===== config.mk =====
export PLATFORM = ihp-sg13g2
export DESIGN_NAME = hazard_control_unit
export DESIGN_NICKNAME = d
export VERILOG_FILES = /design/src/rtl/hazard_control_unit.sv
export SDC_FILE = /design/constraint.sdc
export NUM_CORES = 1
export LEC_CHECK = 0
export BUFFER_PORTS_ARGS = -buffer_cell sg13g2_buf_2
export CELL_PAD_IN_SITES_DETAIL_PLACEMENT = 0
export CELL_PAD_IN_SITES_GLOBAL_PLACEMENT = 1
export CORE_MARGIN = 35
export CORE_UTILIZATION = 26
export DETAILED_ROUTE_END_ITERATION = 6
export PLACE_DENSITY_LB_ADDON = 0.08
export SYNTH_ARGS = -nofsm -noshare
export SYNTH_HDL_FRONTEND = slang
export SYNTH_SLANG_ARGS = --single-unit

===== constraint.sdc =====
create_clock -name clk -period 1.41 [get_ports clk]
set_input_delay 0.2115 -clock clk [delete_from_list [all_inputs] [get_ports clk]]
set_output_delay 0.2115 -clock clk [all_outputs]
set_load 0.01 [all_outputs]

===== src/rtl/hazard_control_unit.sv =====
`default_nettype none
//============================================================================
// Module      : hazard_control_unit
// Description : Pipeline sequencing controller for the 5-stage RV64 core.
//               Detects load-use hazards against the ID/EX load, resolves
//               taken branches in EX and honours data-memory wait by
//               driving pipeline write-enables, flushes, bubbles and the
//               next-PC select. All control outputs are combinational.
//               Optional performance counters are built when the macro
//               HAZARD_PERF_CNT_EN is defined; otherwise they read as zero.
// Revision    : 1.0 - initial release
//============================================================================
module hazard_control_unit #(
    parameter int LOAD_STALL_CYCLES = 1,  // bubbles per load-use hazard (1..3)
    parameter int BRANCH_PENALTY    = 1   // IF/ID flush cycles per taken branch (1..4)
) (
    input  logic        clk,
    input  logic        reset,
    input  logic [4:0]  id_rs1,
    input  logic [4:0]  id_rs2,
    input  logic        id_uses_rs2,
    input  logic        id_ex_mem_read,
    input  logic [4:0]  id_ex_rd,
    input  logic        ex_branch,
    input  logic        ex_zero,
    input  logic        mem_busy,
    output logic        pc_write,
    output logic        pc_src,
    output logic        if_id_write,
    output logic        if_id_flush,
    output logic        id_ex_write,
    output logic        id_ex_bubble,
    output logic        ex_mem_write,
    output logic [31:0] stall_cycles,
    output logic [31:0] flush_events
);

    localparam logic [1:0] c_ST_RUN   = 2'd0;
    localparam logic [1:0] c_ST_STALL = 2'd1;
    localparam logic [1:0] c_ST_FLUSH = 2'd2;
    localparam logic [1:0] c_ST_WAIT  = 2'd3;

    // Extra cycles beyond the first one spent in STALL / FLUSH
    localparam logic       c_MULTI_STALL  = (LOAD_STALL_CYCLES > 1);
    localparam logic       c_MULTI_FLUSH  = (BRANCH_PENALTY > 1);
    localparam logic [1:0] c_STALL_RELOAD = (LOAD_STALL_CYCLES > 1) ? 2'(LOAD_STALL_CYCLES - 2) : 2'd0;
    localparam logic [1:0] c_FLUSH_RELOAD = (BRANCH_PENALTY > 1) ? 2'(BRANCH_PENALTY - 2) : 2'd0;

    logic [1:0] r_state;
    logic [1:0] r_saved_state;
    logic [1:0] r_cnt;

    logic [1:0] w_state_nxt;
    logic [1:0] w_saved_nxt;
    logic [1:0] w_cnt_nxt;
    logic [1:0] w_eff_state;
    logic       w_load_use;
    logic       w_taken;

    logic w_pc_write;
    logic w_pc_src;
    logic w_if_id_write;
    logic w_if_id_flush;
    logic w_id_ex_write;
    logic w_id_ex_bubble;
    logic w_ex_mem_write;

    // Hazard terms: a load to x0 never creates a dependency
    assign w_load_use = id_ex_mem_read && (id_ex_rd != 5'd0) &&
                        ((id_ex_rd == id_rs1) || (id_uses_rs2 && (id_ex_rd == id_rs2)));
    assign w_taken    = ex_branch && ex_zero;

    // On release from WAIT the saved state is executed in the same cycle
    assign w_eff_state = (r_state == c_ST_WAIT) ? r_saved_state : r_state;

    // Output decode and next-state selection; priority mem_busy > taken > load_use
    always_comb begin
        w_state_nxt    = r_state;
        w_saved_nxt    = r_saved_state;
        w_cnt_nxt      = r_cnt;
        w_pc_write     = 1'b1;
        w_pc_src       = 1'b0;
        w_if_id_write  = 1'b1;
        w_if_id_flush  = 1'b0;
        w_id_ex_write  = 1'b1;
        w_id_ex_bubble = 1'b0;
        w_ex_mem_write = 1'b1;

        if (reset) begin
            w_pc_write     = 1'b0;
            w_if_id_write  = 1'b0;
            w_id_ex_write  = 1'b0;
            w_ex_mem_write = 1'b0;
            w_if_id_flush  = 1'b1;
            w_id_ex_bubble = 1'b1;
            w_state_nxt    = c_ST_RUN;
            w_saved_nxt    = c_ST_RUN;
            w_cnt_nxt      = 2'd0;
        end else if (mem_busy) begin
            // Freeze the whole pipeline; the sequence resumes where it stopped
            w_pc_write     = 1'b0;
            w_if_id_write  = 1'b0;
            w_id_ex_write  = 1'b0;
            w_ex_mem_write = 1'b0;
            w_state_nxt    = c_ST_WAIT;
            if (r_state != c_ST_WAIT) begin
                w_saved_nxt = r_state;
            end
        end else begin
            case (w_eff_state)
                c_ST_RUN: begin
                    if (w_taken) begin
                        // Squash the two younger instructions in IF/ID and ID/EX
                        w_pc_src       = 1'b1;
                        w_if_id_flush  = 1'b1;
                        w_id_ex_bubble = 1'b1;
                        w_state_nxt    = c_MULTI_FLUSH ? c_ST_FLUSH : c_ST_RUN;
                        w_cnt_nxt      = c_FLUSH_RELOAD;
                    end else if (w_load_use) begin
                        w_pc_write     = 1'b0;
                        w_if_id_write  = 1'b0;
                        w_id_ex_bubble = 1'b1;
                        w_state_nxt    = c_MULTI_STALL ? c_ST_STALL : c_ST_RUN;
                        w_cnt_nxt      = c_STALL_RELOAD;
                    end else begin
                        w_state_nxt = c_ST_RUN;
                    end
                end
                c_ST_STALL: begin
                    // Hazard is not re-checked until back in RUN
                    w_pc_write     = 1'b0;
                    w_if_id_write  = 1'b0;
                    w_id_ex_bubble = 1'b1;
                    if (r_cnt == 2'd0) begin
                        w_state_nxt = c_ST_RUN;
                    end else begin
                        w_state_nxt = c_ST_STALL;
                        w_cnt_nxt   = r_cnt - 2'd1;
                    end
                end
                c_ST_FLUSH: begin
                    // ID/EX holds a bubble here, so no branch can be taken
                    w_if_id_flush  = 1'b1;
                    w_id_ex_bubble = 1'b1;
                    if (r_cnt == 2'd0) begin
                        w_state_nxt = c_ST_RUN;
                    end else begin
                        w_state_nxt = c_ST_FLUSH;
                        w_cnt_nxt   = r_cnt - 2'd1;
                    end
                end
                default: begin
                    // A saved WAIT is never recorded; recover to RUN
                    w_state_nxt = c_ST_RUN;
                end
            endcase
        end
    end

    // Sequencer state registers
    always_ff @(posedge clk) begin
        if (reset) begin
            r_state       <= c_ST_RUN;
            r_saved_state <= c_ST_RUN;
            r_cnt         <= 2'd0;
        end else begin
            r_state       <= w_state_nxt;
            r_saved_state <= w_saved_nxt;
            r_cnt         <= w_cnt_nxt;
        end
    end

    assign pc_write     = w_pc_write;
    assign pc_src       = w_pc_src;
    assign if_id_write  = w_if_id_write;
    assign if_id_flush  = w_if_id_flush;
    assign id_ex_write  = w_id_ex_write;
    assign id_ex_bubble = w_id_ex_bubble;
    assign ex_mem_write = w_ex_mem_write;

`ifdef HAZARD_PERF_CNT_EN
    logic [31:0] r_stall_cycles;
    logic [31:0] r_flush_events;
    logic        w_flush_evt;

    assign w_flush_evt = !reset && !mem_busy && (w_eff_state == c_ST_RUN) && w_taken;

    // Saturating performance counters
    always_ff @(posedge clk) begin
        if (reset) begin
            r_stall_cycles <= 32'd0;
            r_flush_events <= 32'd0;
        end else begin
            if (!w_pc_write && (r_stall_cycles != 32'hFFFF_FFFF)) begin
                r_stall_cycles <= r_stall_cycles + 32'd1;
            end
            if (w_flush_evt && (r_flush_events != 32'hFFFF_FFFF)) begin
                r_flush_events <= r_flush_events + 32'd1;
            end
        end
    end

    assign stall_cycles = r_stall_cycles;
    assign flush_events = r_flush_events;
`else
    assign stall_cycles = 32'd0;
    assign flush_events = 32'd0;
`endif

endmodule
`default_nettype wire


==> report_table.html, run 1 <==
<table>
<tr><th>Metric</th><th>Value</th></tr>
<tr><th colspan="2">GRT</th></tr>
<tr><td>First-pass GRT wire length</td><td>7.03 mm</td></tr>
<tr><td>Global Route Metal4 Usage</td><td>0</td></tr>
<tr><td>Number of global-route vias before repair</td><td>737</td></tr>
<tr><td>Number of antenna violations at the first check in global routing</td><td>0</td></tr>
<tr><td>Total global-route track usage</td><td>0.0334</td></tr>
<tr><td>Maximum number of pins on one net before global-route repair</td><td>9</td></tr>
<tr><td>GRT Max-Usage Layer</td><td>Metal2</td></tr>
<tr><td>GR Layer Usage Metal2</td><td>0.0838</td></tr>
<tr><td>GRT overflow</td><td>0</td></tr>
<tr><td>Metal3 track demand over resource</td><td>0.0530</td></tr>
<tr><th colspan="2">Synth</th></tr>
<tr><td>Number of synthesis warnings</td><td>1</td></tr>
<tr><td>Mean instance size in the synthesized netlist</td><td>10.2 um^2</td></tr>
<tr><td>Distinct cell type count after synthesis</td><td>25</td></tr>
<tr><td>Flip-flop cell with the highest count after synthesis</td><td>sg13g2_dfrbpq_1</td></tr>
<tr><td>Register area share after synthesis</td><td>0.202</td></tr>
<tr><td>Synth Register Bits</td><td>6</td></tr>
<tr><td>Area of the mapped netlist</td><td>1450 um^2</td></tr>
<tr><td>Syn Inst Count</td><td>142</td></tr>
<tr><th colspan="2">Clock network</th></tr>
<tr><td>Number of H-tree levels</td><td>1</td></tr>
<tr><td>Clock slew at the register clock pins of the worst setup and hold paths</td><td>0.03 ns</td></tr>
<tr><td>Bufs on Longest Clock Path</td><td>2</td></tr>
<tr><td>CTS buffer count</td><td>3</td></tr>
<tr><td>CTS tree</td><td>done</td></tr>
<tr><td>CTS root buf</td><td>sg13g2_buf_4</td></tr>
<tr><td>Number of cells upsized or downsized after cts</td><td>0</td></tr>
<tr><td>Number of clock sinks seen by CTS</td><td>6</td></tr>
<tr><td>Total setup buffers inserted after CTS</td><td>0</td></tr>
<tr><td>Clock insertion delay at the later pin of the skew report</td><td>0.16 ns</td></tr>
<tr><td>Number of buffers added to fix hold violations after cts</td><td>0</td></tr>
<tr><th colspan="2">Timing</th></tr>
<tr><td>Hold violation count in the final report</td><td>0</td></tr>
<tr><td>Setup repair after global routing missed its margin</td><td>no</td></tr>
<tr><td>Worst slew slack as a fraction of its limit</td><td>0.911</td></tr>
<tr><td>Worst-case hold slack</td><td>0.239 ns</td></tr>
<tr><td>Setup-failing EPs final</td><td>0</td></tr>
<tr><td>Min cycle time layout</td><td>1.28 ns</td></tr>
<tr><td>Slew at the pin with the worst max-slew slack</td><td>0.222 ns</td></tr>
<tr><td>Final count of pins violating max slew</td><td>0</td></tr>
<tr><td>Setup WS post-layout</td><td>0.126 ns</td></tr>
<tr><td>Worst clock skew</td><td>0.00109 ns</td></tr>
<tr><td>Total Negative Setup Slacks</td><td>0 ns</td></tr>
<tr><td>Upper clock frequency limit</td><td>779 MHz</td></tr>
<tr><td>Max-fanout violation count</td><td>0</td></tr>
<tr><td>Post-route clock period utilization</td><td>0.911</td></tr>
<tr><th colspan="2">Floorplanning</th></tr>
<tr><td>Placement Rows</td><td>19</td></tr>
<tr><td>Die footprint</td><td>21000 um^2</td></tr>
<tr><td>Vertical die dimension</td><td>145 um</td></tr>
<tr><td>Chip width</td><td>145 um</td></tr>
<tr><td>I/O Pins</td><td>93</td></tr>
<tr><td>Initial standard-cell utilization of the core</td><td>0.272</td></tr>
<tr><td>Tapcell Cnt</td><td>0</td></tr>
<tr><td>Standard cell core area</td><td>5340 um^2</td></tr>
<tr><th colspan="2">Final layout</th></tr>
<tr><td>Count of filler cells inserted in the layout</td><td>396</td></tr>
<tr><td>Layout cell share with drive strength beyond 1</td><td>0.189</td></tr>
<tr><td>Leading cell types in the layout, fill and taps excluded</td><td>64 x sg13g2_tielo, 28 x sg13g2_buf_2, 12 x sg13g2_nor2_1</td></tr>
<tr><td>Most frequent standard cell in the layout excluding fill and tap cells</td><td>sg13g2_tielo</td></tr>
<tr><td>Antenna fix cells</td><td>0</td></tr>
<tr><td>Post-Layout Cell Count</td><td>175</td></tr>
<tr><td>Number of nets at the end of the flow</td><td>199</td></tr>
<tr><td>Post-synthesis to final-layout area growth</td><td>21.5%</td></tr>
<tr><th colspan="2">Power</th></tr>
<tr><td>Relative contribution of the clock network to total power</td><td>0.234</td></tr>
<tr><td>Sequential power share</td><td>0.487</td></tr>
<tr><td>Static Leak</td><td>0.221 uW</td></tr>
<tr><td>Internal Dissipation</td><td>360 uW</td></tr>
<tr><td>Share of total power consumed by net switching</td><td>0.277</td></tr>
<tr><td>Power density cells</td><td>282 nW/um^2</td></tr>
<tr><td>Comb pwr share</td><td>0.279</td></tr>
<tr><td>Power dissipated by switching net loads</td><td>138 uW</td></tr>
<tr><td>Worst VDD drop</td><td>769 uV</td></tr>
<tr><th colspan="2">Routing</th></tr>
<tr><td>Per-cell routed wire length</td><td>30.5 um</td></tr>
<tr><td>Wire length on Metal4</td><td>17 um</td></tr>
<tr><td>Number of nets with antenna violations after detailed routing</td><td>0</td></tr>
<tr><td>Wire length on Metal2</td><td>3.09 mm</td></tr>
<tr><td>DRC viols</td><td>0</td></tr>
<tr><td>Metal3 Routed Length</td><td>2.23 mm</td></tr>
<tr><td>Number of detailed-routing iterations run before antenna repair</td><td>3</td></tr>
<tr><td>Drt via density</td><td>3.79</td></tr>
<tr><td>DR iter-0 viols</td><td>22</td></tr>
<tr><td>Routed wire length</td><td>5.34 mm</td></tr>
<tr><td>Via count</td><td>663</td></tr>
<tr><th colspan="2">Run</th></tr>
<tr><td>Max-cap violations</td><td>0</td></tr>
<tr><th colspan="2">Setup path</th></tr>
<tr><td>Critical R2R Capture</td><td>r_cnt[1]$_SDFFE_PP0P_</td></tr>
<tr><td>Required time of the worst setup path</td><td>1.20 ns</td></tr>
<tr><td>Type of element capturing the critical path</td><td>primary output</td></tr>
<tr><td>R2r worst-path depth</td><td>5</td></tr>
<tr><td>Setup CP Type</td><td>in -&gt; out</td></tr>
<tr><td>Worst endpoint data arrival time</td><td>1.07 ns</td></tr>
<tr><td>Startpoint of the worst-slack reg-to-reg timing path</td><td>r_state[1]$_SDFF_PP0_</td></tr>
<tr><td>Worst reg-to-reg setup slack</td><td>0.51 ns</td></tr>
<tr><td>CP Max Fanout</td><td>3</td></tr>
<tr><td>Crit start category</td><td>input port</td></tr>
<tr><th colspan="2">Placement</th></tr>
<tr><td>GPL Wtd Cong</td><td>0.579</td></tr>
<tr><td>Pre-CTS setup slack</td><td>0.119 ns</td></tr>
<tr><td>Number of placed instances with taps included</td><td>172</td></tr>
<tr><td>DP HPWL</td><td>5.06 mm</td></tr>
<tr><td>Quantity of I/O buffers inserted on ports</td><td>28</td></tr>
<tr><th colspan="2">Outcome</th></tr>
<tr><td>Run status</td><td>finished, final reports clean</td></tr>
<tr><th colspan="2">Hold path</th></tr>
<tr><td>Hold path start</td><td>reset</td></tr>
<tr><td>Terminating pin of the worst hold path</td><td>r_state[0]$_SDFF_PP0_</td></tr>
<tr><td>Tightest Hold Check Type</td><td>in -&gt; reg</td></tr>
<tr><td>Hold-critical path depth</td><td>2</td></tr>
</table>
-- cell families after synthesis --
kind of cell,share of synthesized area
AO/OA/AOI/OAI,0.107
flip-flops,0.202
other,0.00999
AND/OR/NAND/NOR,0.232
XOR/XNOR,0.0999
buffers and inverters,0.348
-- synth_stat cells (3+ instances only) --
cell             count  area [um^2]
sg13g2_a21oi_1       8         72.6
sg13g2_and2_1        3         27.2
sg13g2_buf_1        66          479
sg13g2_dfrbpq_1      6          294
sg13g2_inv_1         5         27.2
sg13g2_nand2_1       4         29.0
sg13g2_nand2b_1      4         36.3
sg13g2_nor2_1       12         87.1
sg13g2_nor2b_1       3         27.2
sg13g2_nor3_1        3         27.2
sg13g2_o21ai_1       5         45.4
sg13g2_xor2_1        9          131
-- flip-flops by register name, summed over array words and instances, names as in the netlist --
register / cells
r_cnt: 2
r_saved_state: 2
r_state: 2
-- metal layers --
metal	up-vias	part of all wire
Metal1	388	-
Metal2	273	0.58
Metal3	2	0.42
Metal4	0	0.0032
Metal5	-	0
-- area by class of cell --
class	count	area, um^2	area share
Inverter	5	27.2	0.0154
Multi-Input combinational cell	63	639	0.362
Clock buffer	3	43.5	0.0247
Timing Repair Buffer	28	254	0.144
Sequential cell	6	294	0.166
Tie cell	70	508	0.288
-- worst max path at each step --
stage / from / end / slack, ns / cells after the start
floorplan: id_ex_rd[1] / pc_write / 0.24 / 5
global placement: id_ex_rd[1] / pc_write / 0.14 / 6
detailed placement: id_ex_rd[1] / if_id_write / 0.12 / 6
CTS: id_ex_rd[1] / if_id_write / 0.12 / 6
global route: r_state[0]$_SDFF_PP0_ / id_ex_bubble / 0.04 / 6
finish: id_ex_rd[1] / if_id_write / 0.13 / 6
-- power groups by stage --
| stage | clock network (uW) | registers (uW) | logic (uW) |
|---|---|---|---|
| floorplan | 0 | 243 | 116 |
| global placement | 0 | 245 | 125 |
| detailed placement | 0 | 245 | 124 |
| CTS | 121 | 242 | 124 |
| global route | 128 | 243 | 159 |
| finish | 117 | 243 | 139 |
-- through the flow --
step / util / area, um^2 / total power [uW]
after floorplan: - / 1950 / 360
after global placement: 0.322 / 1720 / 369
after detailed placement: 0.322 / 1720 / 368
after CTS: 0.330 / 1770 / 487
after global routing: 0.330 / 1770 / 531
final: 0.330 / 1770 / 498
-- worst max-delay path: stages --
cell and delay, ns:
sg13g2_buf_2 0.08, sg13g2_or4_1 0.21, sg13g2_o21ai_1 0.16, sg13g2_nor2_1 0.09
sg13g2_a221oi_1 0.18, sg13g2_buf_2 0.14
Power figures use the tool's default switching activity.
==> run 2, diff against run 1 <==
--- a/config.mk
+++ b/config.mk
@@ -12,4 +12,5 @@
 export CORE_UTILIZATION = 26
 export DETAILED_ROUTE_END_ITERATION = 6
+export HOLD_SLACK_MARGIN = 0.1
 export PLACE_DENSITY_LB_ADDON = 0.08
 export SYNTH_ARGS = -nofsm -noshare
==> constraint.sdc (replaced) <==
create_clock -name clk -period 1.41 [get_ports clk]
set_input_delay 0.2115 -clock clk [delete_from_list [all_inputs] [get_ports clk]]
set_output_delay 0.2115 -clock clk [all_outputs]
set_load 0.05 [all_outputs]
==> run 2 against run 1 <==
Compared with the run above:
- highest routed layer unchanged
- die area is the same
- worst hold slack improved by 0.0025 ns
- utilization up 0.10 points
- flip-flop and latch count unchanged
- clock skew hardly changed
- sequential share of layout area fell by 0.051 points
- via count down 2.1%
==> report_table.html, run 2 (synthesis results as in run 1) <==
<table>
<tr><th>Metric</th><th>Value</th></tr>
<tr><th colspan="2">GRT</th></tr>
<tr><td>GR Layer Usage Metal2</td><td>0.0851 (+0.00125)</td></tr>
<tr><td>Metal3 track demand over resource</td><td>0.0523 (-0.000656)</td></tr>
<tr><td>Total global-route track usage</td><td>0.0335 (+0.0000919)</td></tr>
<tr><td>Number of global-route vias before repair</td><td>733 (-0.54%)</td></tr>
<tr><td>Maximum number of pins on one net before global-route repair</td><td>9 (unchanged)</td></tr>
<tr><td>Global Route Metal4 Usage</td><td>0 (unchanged)</td></tr>
<tr><td>First-pass GRT wire length</td><td>7.08 mm (+0.71%)</td></tr>
<tr><td>GRT overflow</td><td>0 (unchanged)</td></tr>
<tr><td>Number of antenna violations at the first check in global routing</td><td>0 (unchanged)</td></tr>
<tr><td>GRT Max-Usage Layer</td><td>Metal2</td></tr>
<tr><th colspan="2">Final layout</th></tr>
<tr><td>Largest regs</td><td>r_cnt x2, r_saved_state x2, r_state x2</td></tr>
<tr><td>Most frequent standard cell in the layout excluding fill and tap cells</td><td>sg13g2_tielo</td></tr>
<tr><td>Post-synthesis to final-layout area growth</td><td>21.8%</td></tr>
<tr><td>Count of filler cells inserted in the layout</td><td>385 (-2.8%)</td></tr>
<tr><td>Antenna fix cells</td><td>0 (unchanged)</td></tr>
<tr><td>Leading cell types in the layout, fill and taps excluded</td><td>64 x sg13g2_tielo, 28 x sg13g2_buf_2, 12 x sg13g2_nor2_1</td></tr>
<tr><td>Layout cell share with drive strength beyond 1</td><td>0.194 (+0.00571)</td></tr>
<tr><td>Post-route cell area</td><td>1770 um^2 (+0.31%)</td></tr>
<tr><td>Number of nets at the end of the flow</td><td>199 (unchanged)</td></tr>
<tr><th colspan="2">Timing</th></tr>
<tr><td>Hold violation count in the final report</td><td>0 (unchanged)</td></tr>
<tr><td>Worst slew slack as a fraction of its limit</td><td>0.934 (+0.0222)</td></tr>
<tr><td>Worst clock skew</td><td>0.000752 ns (-0.000334 ns)</td></tr>
<tr><td>Post-route clock period utilization</td><td>0.940 (+0.0293)</td></tr>
<tr><td>Min cycle time layout</td><td>1.33 ns (+0.0413 ns)</td></tr>
<tr><td>Final count of pins violating max slew</td><td>0 (unchanged)</td></tr>
<tr><td>Setup repair after global routing missed its margin</td><td>no</td></tr>
<tr><td>Upper clock frequency limit</td><td>755 MHz (-3.1%)</td></tr>
<tr><td>Slew at the pin with the worst max-slew slack</td><td>0.166 ns (-0.0557 ns)</td></tr>
<tr><td>Setup WS post-layout</td><td>0.0848 ns (-0.0413 ns)</td></tr>
<tr><td>Setup-failing EPs final</td><td>0 (unchanged)</td></tr>
<tr><td>Max-fanout violation count</td><td>0 (unchanged)</td></tr>
<tr><th colspan="2">Routing</th></tr>
<tr><td>Number of nets with antenna violations after detailed routing</td><td>0 (unchanged)</td></tr>
<tr><td>Wire length on Metal2</td><td>3.11 mm (+0.42%)</td></tr>
<tr><td>DRC viols</td><td>0 (unchanged)</td></tr>
<tr><td>Metal3 Routed Length</td><td>2.24 mm (+0.13%)</td></tr>
<tr><td>Via count</td><td>649 (-2.1%)</td></tr>
<tr><td>Wire length on Metal4</td><td>11 um (-35%)</td></tr>
<tr><td>DR iter-0 viols</td><td>17 (-23%)</td></tr>
<tr><td>Routed wire length</td><td>5.35 mm (+0.19%)</td></tr>
<tr><td>Drt via density</td><td>3.71 (-2.1%)</td></tr>
<tr><td>Per-cell routed wire length</td><td>30.6 um (+0.19%)</td></tr>
<tr><td>Number of detailed-routing iterations run before antenna repair</td><td>3 (unchanged)</td></tr>
<tr><th colspan="2">Setup path</th></tr>
<tr><td>CP Max Fanout</td><td>3 (unchanged)</td></tr>
<tr><td>Type of element capturing the critical path</td><td>primary output</td></tr>
<tr><td>R2r worst-path depth</td><td>5 (unchanged)</td></tr>
<tr><td>Worst endpoint data arrival time</td><td>1.11 ns (+0.04 ns)</td></tr>
<tr><td>Cell-by-cell listing of the critical path</td><td>buf_2, or4_1, o21ai_1, nor2_1, a221oi_1, buf_2</td></tr>
<tr><td>Setup CP Type</td><td>in -&gt; out</td></tr>
<tr><td>Required time of the worst setup path</td><td>1.20 ns (about the same)</td></tr>
<tr><td>Cell depth of the worst setup path</td><td>6 (unchanged)</td></tr>
<tr><td>CP delay by family, top</td><td>compound AO/OA/AOI/OAI gates</td></tr>
<tr><td>Peak per-stage delay on the critical path</td><td>0.21 ns (about the same)</td></tr>
<tr><td>Crit path buf inv count</td><td>2 (unchanged)</td></tr>
<tr><td>Crit start category</td><td>input port</td></tr>
<tr><td>Slowest library cell on the worst path</td><td>sg13g2_or4_1</td></tr>
<tr><td>Most frequent cell on the critical path</td><td>sg13g2_buf_2</td></tr>
<tr><th colspan="2">Floorplanning</th></tr>
<tr><td>I/O Pins</td><td>93 (unchanged)</td></tr>
<tr><td>Chip width</td><td>145 um (unchanged)</td></tr>
<tr><td>Die footprint</td><td>21000 um^2 (unchanged)</td></tr>
<tr><td>Standard cell core area</td><td>5340 um^2 (unchanged)</td></tr>
<tr><td>Placement Rows</td><td>19 (unchanged)</td></tr>
<tr><td>Initial standard-cell utilization of the core</td><td>0.272 (unchanged)</td></tr>
<tr><td>Tapcell Cnt</td><td>0 (unchanged)</td></tr>
<tr><td>Vertical die dimension</td><td>145 um (unchanged)</td></tr>
<tr><th colspan="2">Power</th></tr>
<tr><td>Worst VDD drop</td><td>947 uV (+23%)</td></tr>
<tr><td>Static Leak</td><td>0.223 uW (+0.59%)</td></tr>
<tr><td>Power density cells</td><td>364 nW/um^2 (+29%)</td></tr>
<tr><th colspan="2">Hold path</th></tr>
<tr><td>Hold-critical path depth</td><td>2 (unchanged)</td></tr>
<tr><td>Tightest Hold Check Type</td><td>in -&gt; reg</td></tr>
<tr><th colspan="2">Clock network</th></tr>
<tr><td>CTS buffer count</td><td>3 (unchanged)</td></tr>
<tr><td>Clock insertion delay at the later pin of the skew report</td><td>0.16 ns (about the same)</td></tr>
<tr><td>Clock slew at the register clock pins of the worst setup and hold paths</td><td>0.03 ns (about the same)</td></tr>
<tr><td>Number of clock sinks seen by CTS</td><td>6 (unchanged)</td></tr>
<tr><td>Bufs on Longest Clock Path</td><td>2 (unchanged)</td></tr>
<tr><td>Total setup buffers inserted after CTS</td><td>0 (unchanged)</td></tr>
<tr><td>Number of buffers added to fix hold violations after cts</td><td>0 (unchanged)</td></tr>
<tr><td>CTS tree</td><td>done</td></tr>
<tr><td>Number of H-tree levels</td><td>1 (unchanged)</td></tr>
<tr><td>CTS root buf</td><td>sg13g2_buf_4</td></tr>
<tr><td>Number of cells upsized or downsized after cts</td><td>0 (unchanged)</td></tr>
<tr><th colspan="2">Placement</th></tr>
<tr><td>Quantity of I/O buffers inserted on ports</td><td>28 (unchanged)</td></tr>
<tr><td>Cell area after placement</td><td>1720 um^2 (unchanged)</td></tr>
<tr><td>DP HPWL</td><td>5.06 mm (-0.14%)</td></tr>
<tr><td>GPL Wtd Cong</td><td>0.584 (+0.85%)</td></tr>
<tr><td>Pre-CTS setup slack</td><td>0.0704 ns (-0.0484 ns)</td></tr>
<tr><th colspan="2">Run</th></tr>
<tr><td>Max-cap violations</td><td>0 (unchanged)</td></tr>
<tr><th colspan="2">Outcome</th></tr>
<tr><td>Run status</td><td>finished, final reports clean</td></tr>
</table>
-- run 2: area by class of cell --
cell class / instances / area (um^2) / share of cell area
multi-input combinational: 63 / 644 / 0.364
tie: 70 / 508 / 0.287
sequential: 6 / 294 / 0.166
timing repair buffer: 28 / 254 / 0.143
clock buffer: 3 / 43.5 / 0.0246
inverter: 5 / 27.2 / 0.0154
-- run 2: routing by layer --
layer | share of wire | vias to the layer above
Metal2 | 0.58 | 260
Metal4 | 0.0021 | 0
Metal5 | 0 | -
Metal1 | - | 387
Metal3 | 0.42 | 2
-- run 2: where the power goes --
| group | switching, uW | internal (uW) | total [uW] |
|---|---|---|---|
| Sequential | 5.06 | 237 | 242 |
| Clock | 38.4 | 77.4 | 116 |
| Combinational | 241 | 45.8 | 287 |
-- run 2: worst paths after layout --
check	startpoint	endpoint	slack, ns
max	id_ex_rd[1]	if_id_write	0.08
max reg2reg	r_state[0]$_SDFF_PP0_	r_cnt[1]$_SDFFE_PP0P_	0.56
min	reset	r_cnt[0]$_SDFFE_PP0P_	0.24
min reg2reg	r_cnt[1]$_SDFFE_PP0P_	r_cnt[1]$_SDFFE_PP0P_	0.27
-- run 2: per-stage QoR --
step / power, uW / TNS (ns) / std cells / util / hold WS (ns)
2_1_floorplan: 507 / -0.263 / 210 / - / 0.247
3_3_place_gp: 517 / 0 / 172 / 0.322 / 0.284
3_5_place_dp: 515 / 0 / 172 / 0.322 / 0.269
4_1_cts: 633 / 0 / 175 / 0.330 / 0.245
5_1_grt: 676 / 0 / 175 / 0.331 / 0.261
6_report: 645 / 0 / 175 / 0.331 / 0.241
==> run 3, diff against run 2 <==
- GPL_TIMING_DRIVEN: unset -> 0
- SETUP_SLACK_MARGIN: unset -> 0.15
==> run 3 against run 2 <==
Compared with the run above:
- flip-flop and latch count unchanged
- sequential share of layout area decreased by 4.7 points
- combinational power increased by 26%
- routed wire length increased by 11%
- non-clock buffer count increased by 78
==> report_table.html, run 3 (synthesis results as in run 1) <==
<table>
<tr><th>Metric</th><th>Value</th></tr>
<tr><th colspan="2">Outcome</th></tr>
<tr><td>Run status</td><td>finished, final reports clean</td></tr>
<tr><th colspan="2">Setup path</th></tr>
<tr><td>Required time of the worst setup path</td><td>1.44 ns (+0.24 ns)</td></tr>
<tr><td>Crit start category</td><td>input port</td></tr>
<tr><td>Peak per-stage delay on the critical path</td><td>0.20 ns (about the same)</td></tr>
<tr><td>Slowest library cell on the worst path</td><td>sg13g2_or4_1</td></tr>
<tr><td>CP Max Fanout</td><td>3 (unchanged)</td></tr>
<tr><td>Worst reg-to-reg setup slack</td><td>0.18 ns (-0.38 ns)</td></tr>
<tr><td>Most frequent cell on the critical path</td><td>sg13g2_buf_1</td></tr>
<tr><td>Cell-by-cell listing of the critical path</td><td>buf_16, or4_1, o21ai_1, buf_2, o21ai_1, buf_1, buf_1, buf_1, buf_1, buf_1, buf_1, buf_1, a21oi_1</td></tr>
<tr><td>Type of element capturing the critical path</td><td>register</td></tr>
<tr><td>Worst endpoint data arrival time</td><td>1.29 ns (+0.18 ns)</td></tr>
<tr><td>Setup CP Type</td><td>in -&gt; reg</td></tr>
<tr><th colspan="2">Timing</th></tr>
<tr><td>Total Negative Setup Slacks</td><td>0 ns (unchanged)</td></tr>
<tr><td>Worst-case hold slack</td><td>0.239 ns (-0.00196 ns)</td></tr>
<tr><td>Max-fanout violation count</td><td>0 (unchanged)</td></tr>
<tr><td>Setup-failing EPs final</td><td>0 (unchanged)</td></tr>
<tr><td>Worst slew slack as a fraction of its limit</td><td>0.938 (+0.00458)</td></tr>
<tr><td>Post-route clock period utilization</td><td>0.894 (-0.0455)</td></tr>
<tr><td>Min cycle time layout</td><td>1.26 ns (-0.0641 ns)</td></tr>
<tr><td>Worst clock skew</td><td>0.000763 ns (+0.0000107 ns)</td></tr>
<tr><td>Slew at the pin with the worst max-slew slack</td><td>0.155 ns (-0.0115 ns)</td></tr>
<tr><td>Final count of pins violating max slew</td><td>0 (unchanged)</td></tr>
<tr><td>Upper clock frequency limit</td><td>793 MHz (+5.1%)</td></tr>
<tr><td>Hold violation count in the final report</td><td>0 (unchanged)</td></tr>
<tr><td>Setup repair after global routing missed its margin</td><td>yes</td></tr>
<tr><th colspan="2">Clock network</th></tr>
<tr><td>Clock slew at the register clock pins of the worst setup and hold paths</td><td>0.03 ns (about the same)</td></tr>
<tr><td>Bufs on Longest Clock Path</td><td>2 (unchanged)</td></tr>
<tr><td>Number of buffers added to fix hold violations after cts</td><td>0 (unchanged)</td></tr>
<tr><td>Number of clock sinks seen by CTS</td><td>6 (unchanged)</td></tr>
<tr><td>CTS buffer count</td><td>3 (unchanged)</td></tr>
<tr><td>Clock insertion delay at the later pin of the skew report</td><td>0.16 ns (about the same)</td></tr>
<tr><td>Number of H-tree levels</td><td>1 (unchanged)</td></tr>
<tr><td>CTS root buf</td><td>sg13g2_buf_4</td></tr>
<tr><td>CTS tree</td><td>done</td></tr>
<tr><th colspan="2">Run</th></tr>
<tr><td>Max-cap violations</td><td>0 (unchanged)</td></tr>
<tr><th colspan="2">Final layout</th></tr>
<tr><td>Number of nets at the end of the flow</td><td>277 (+39%)</td></tr>
<tr><td>End-of-flow core utilization</td><td>0.469 (+0.138)</td></tr>
<tr><td>Count of filler cells inserted in the layout</td><td>351 (-8.8%)</td></tr>
<tr><td>Reg area</td><td>299 um^2 (+1.9%)</td></tr>
<tr><td>Leading cell types in the layout, fill and taps excluded</td><td>76 x sg13g2_buf_1, 64 x sg13g2_tielo, 22 x sg13g2_buf_2</td></tr>
<tr><td>Post-route cell area</td><td>2510 um^2 (+41%)</td></tr>
<tr><td>Largest regs</td><td>r_cnt x2, r_saved_state x2, r_state x2</td></tr>
<tr><td>Layout cell share with drive strength beyond 1</td><td>0.166 (-0.0283)</td></tr>
<tr><td>Post-synthesis to final-layout area growth</td><td>72.4%</td></tr>
<tr><td>Most frequent standard cell in the layout excluding fill and tap cells</td><td>sg13g2_buf_1</td></tr>
<tr><td>Antenna fix cells</td><td>0 (unchanged)</td></tr>
<tr><td>Area taken by multi-input logic gates</td><td>653 um^2 (+1.4%)</td></tr>
<tr><th colspan="2">GRT</th></tr>
<tr><td>Maximum number of pins on one net before global-route repair</td><td>9 (unchanged)</td></tr>
<tr><td>Number of global-route vias before repair</td><td>881 (+20%)</td></tr>
<tr><td>Total global-route track usage</td><td>0.0362 (+0.00276)</td></tr>
<tr><td>GRT overflow</td><td>0 (unchanged)</td></tr>
<tr><td>Number of antenna violations at the first check in global routing</td><td>0 (unchanged)</td></tr>
<tr><td>First-pass GRT wire length</td><td>7.69 mm (+8.5%)</td></tr>
<tr><th colspan="2">Hold path</th></tr>
<tr><td>Tightest Hold Check Type</td><td>in -&gt; reg</td></tr>
<tr><th colspan="2">Placement</th></tr>
<tr><td>Quantity of I/O buffers inserted on ports</td><td>28 (unchanged)</td></tr>
<tr><td>DP HPWL</td><td>5.26 mm (+4.1%)</td></tr>
<tr><td>Cell area after placement</td><td>2200 um^2 (+28%)</td></tr>
<tr><td>GPL Wtd Cong</td><td>0.566 (-3.1%)</td></tr>
<tr><th colspan="2">Routing</th></tr>
<tr><td>DR iter-0 viols</td><td>43 (+26)</td></tr>
<tr><td>Routed wire length</td><td>5.93 mm (+11%)</td></tr>
<tr><td>Per-cell routed wire length</td><td>23.4 um (-23%)</td></tr>
<tr><td>Number of nets with antenna violations after detailed routing</td><td>0 (unchanged)</td></tr>
<tr><td>Number of detailed-routing iterations run before antenna repair</td><td>4 (+1)</td></tr>
<tr><td>Drt via density</td><td>3.60 (-3.0%)</td></tr>
<tr><td>DRC viols</td><td>0 (unchanged)</td></tr>
<tr><td>Via count</td><td>910 (+40%)</td></tr>
<tr><th colspan="2">Floorplanning</th></tr>
<tr><td>Initial standard-cell utilization of the core</td><td>0.272 (unchanged)</td></tr>
<tr><td>Standard cell core area</td><td>5340 um^2 (unchanged)</td></tr>
<tr><td>Chip width</td><td>145 um (unchanged)</td></tr>
<tr><td>Placement Rows</td><td>19 (unchanged)</td></tr>
<tr><td>I/O Pins</td><td>93 (unchanged)</td></tr>
<tr><td>Tapcell Cnt</td><td>0 (unchanged)</td></tr>
<tr><td>Die footprint</td><td>21000 um^2 (unchanged)</td></tr>
<tr><td>Vertical die dimension</td><td>145 um (unchanged)</td></tr>
<tr><th colspan="2">Power</th></tr>
<tr><td>Static Leak</td><td>0.187 uW (-16%)</td></tr>
<tr><td>Worst VDD drop</td><td>1090 uV (+15%)</td></tr>
<tr><td>Power density cells</td><td>287 nW/um^2 (-21%)</td></tr>
</table>
-- run 3: cell count changes in the layout (fill, tap and decap cells not counted), sizes merged --
cell  change
buf      +78
-- run 3: path summary, 6_finish.rpt --
kind / startpoint / end / cells after the start
setup reg to reg: r_state[1]$_SDFF_PP0_ / r_cnt[1]$_SDFFE_PP0P_ / 12
hold reg to reg: r_cnt[1]$_SDFFE_PP0P_ / r_cnt[1]$_SDFFE_PP0P_ / 2
hold / removal: reset / r_cnt[0]$_SDFFE_PP0P_ / 2
setup / recovery: id_ex_rd[0] / r_cnt[1]$_SDFFE_PP0P_ / 13
-- run 3: what timing repair did --
item	CTS	global route
gates resized for setup	10	10
setup endpoints to repair	4	5
pin swaps	15	7
setup buffers	8	4
-- run 3: cell type report --
class                      instances  share of cell area
tie                               70               0.203
buffer                            66               0.192
clock buffer                       3              0.0174
multi-input combinational         63               0.261
timing repair buffer              40               0.197
sequential                         6               0.119
inverter                           5              0.0109
-- run 3: layer usage --
layer,track usage,share of wire,routed length (um),vias to the layer above
Metal1,-,-,-,545
Metal2,0.0913,0.58,3460,355
Metal3,0.0573,0.41,2420,10
Metal4,0,0.0078,46,0
Metal5,0,0,0,-
-- run 3: through the flow --
step	total power, uW	setup slack, ns	instances
CTS	693	0.137	249
global placement	552	0.0493	238
global route	762	0.0472	253
finish	720	0.149	253
floorplan	507	-0.263	210
detailed placement	551	0.0343	238
-- run 3: power by group --
group          internal (uW)  switching (uW)
clock network           77.3            36.2
registers                239            5.40
logic                    105             257
-- run 3: critical path: cells and delay by family --
family          cells  cell delay [ns]
simple gates        1             0.20
buf+inv             9             0.62
compound gates      3             0.26
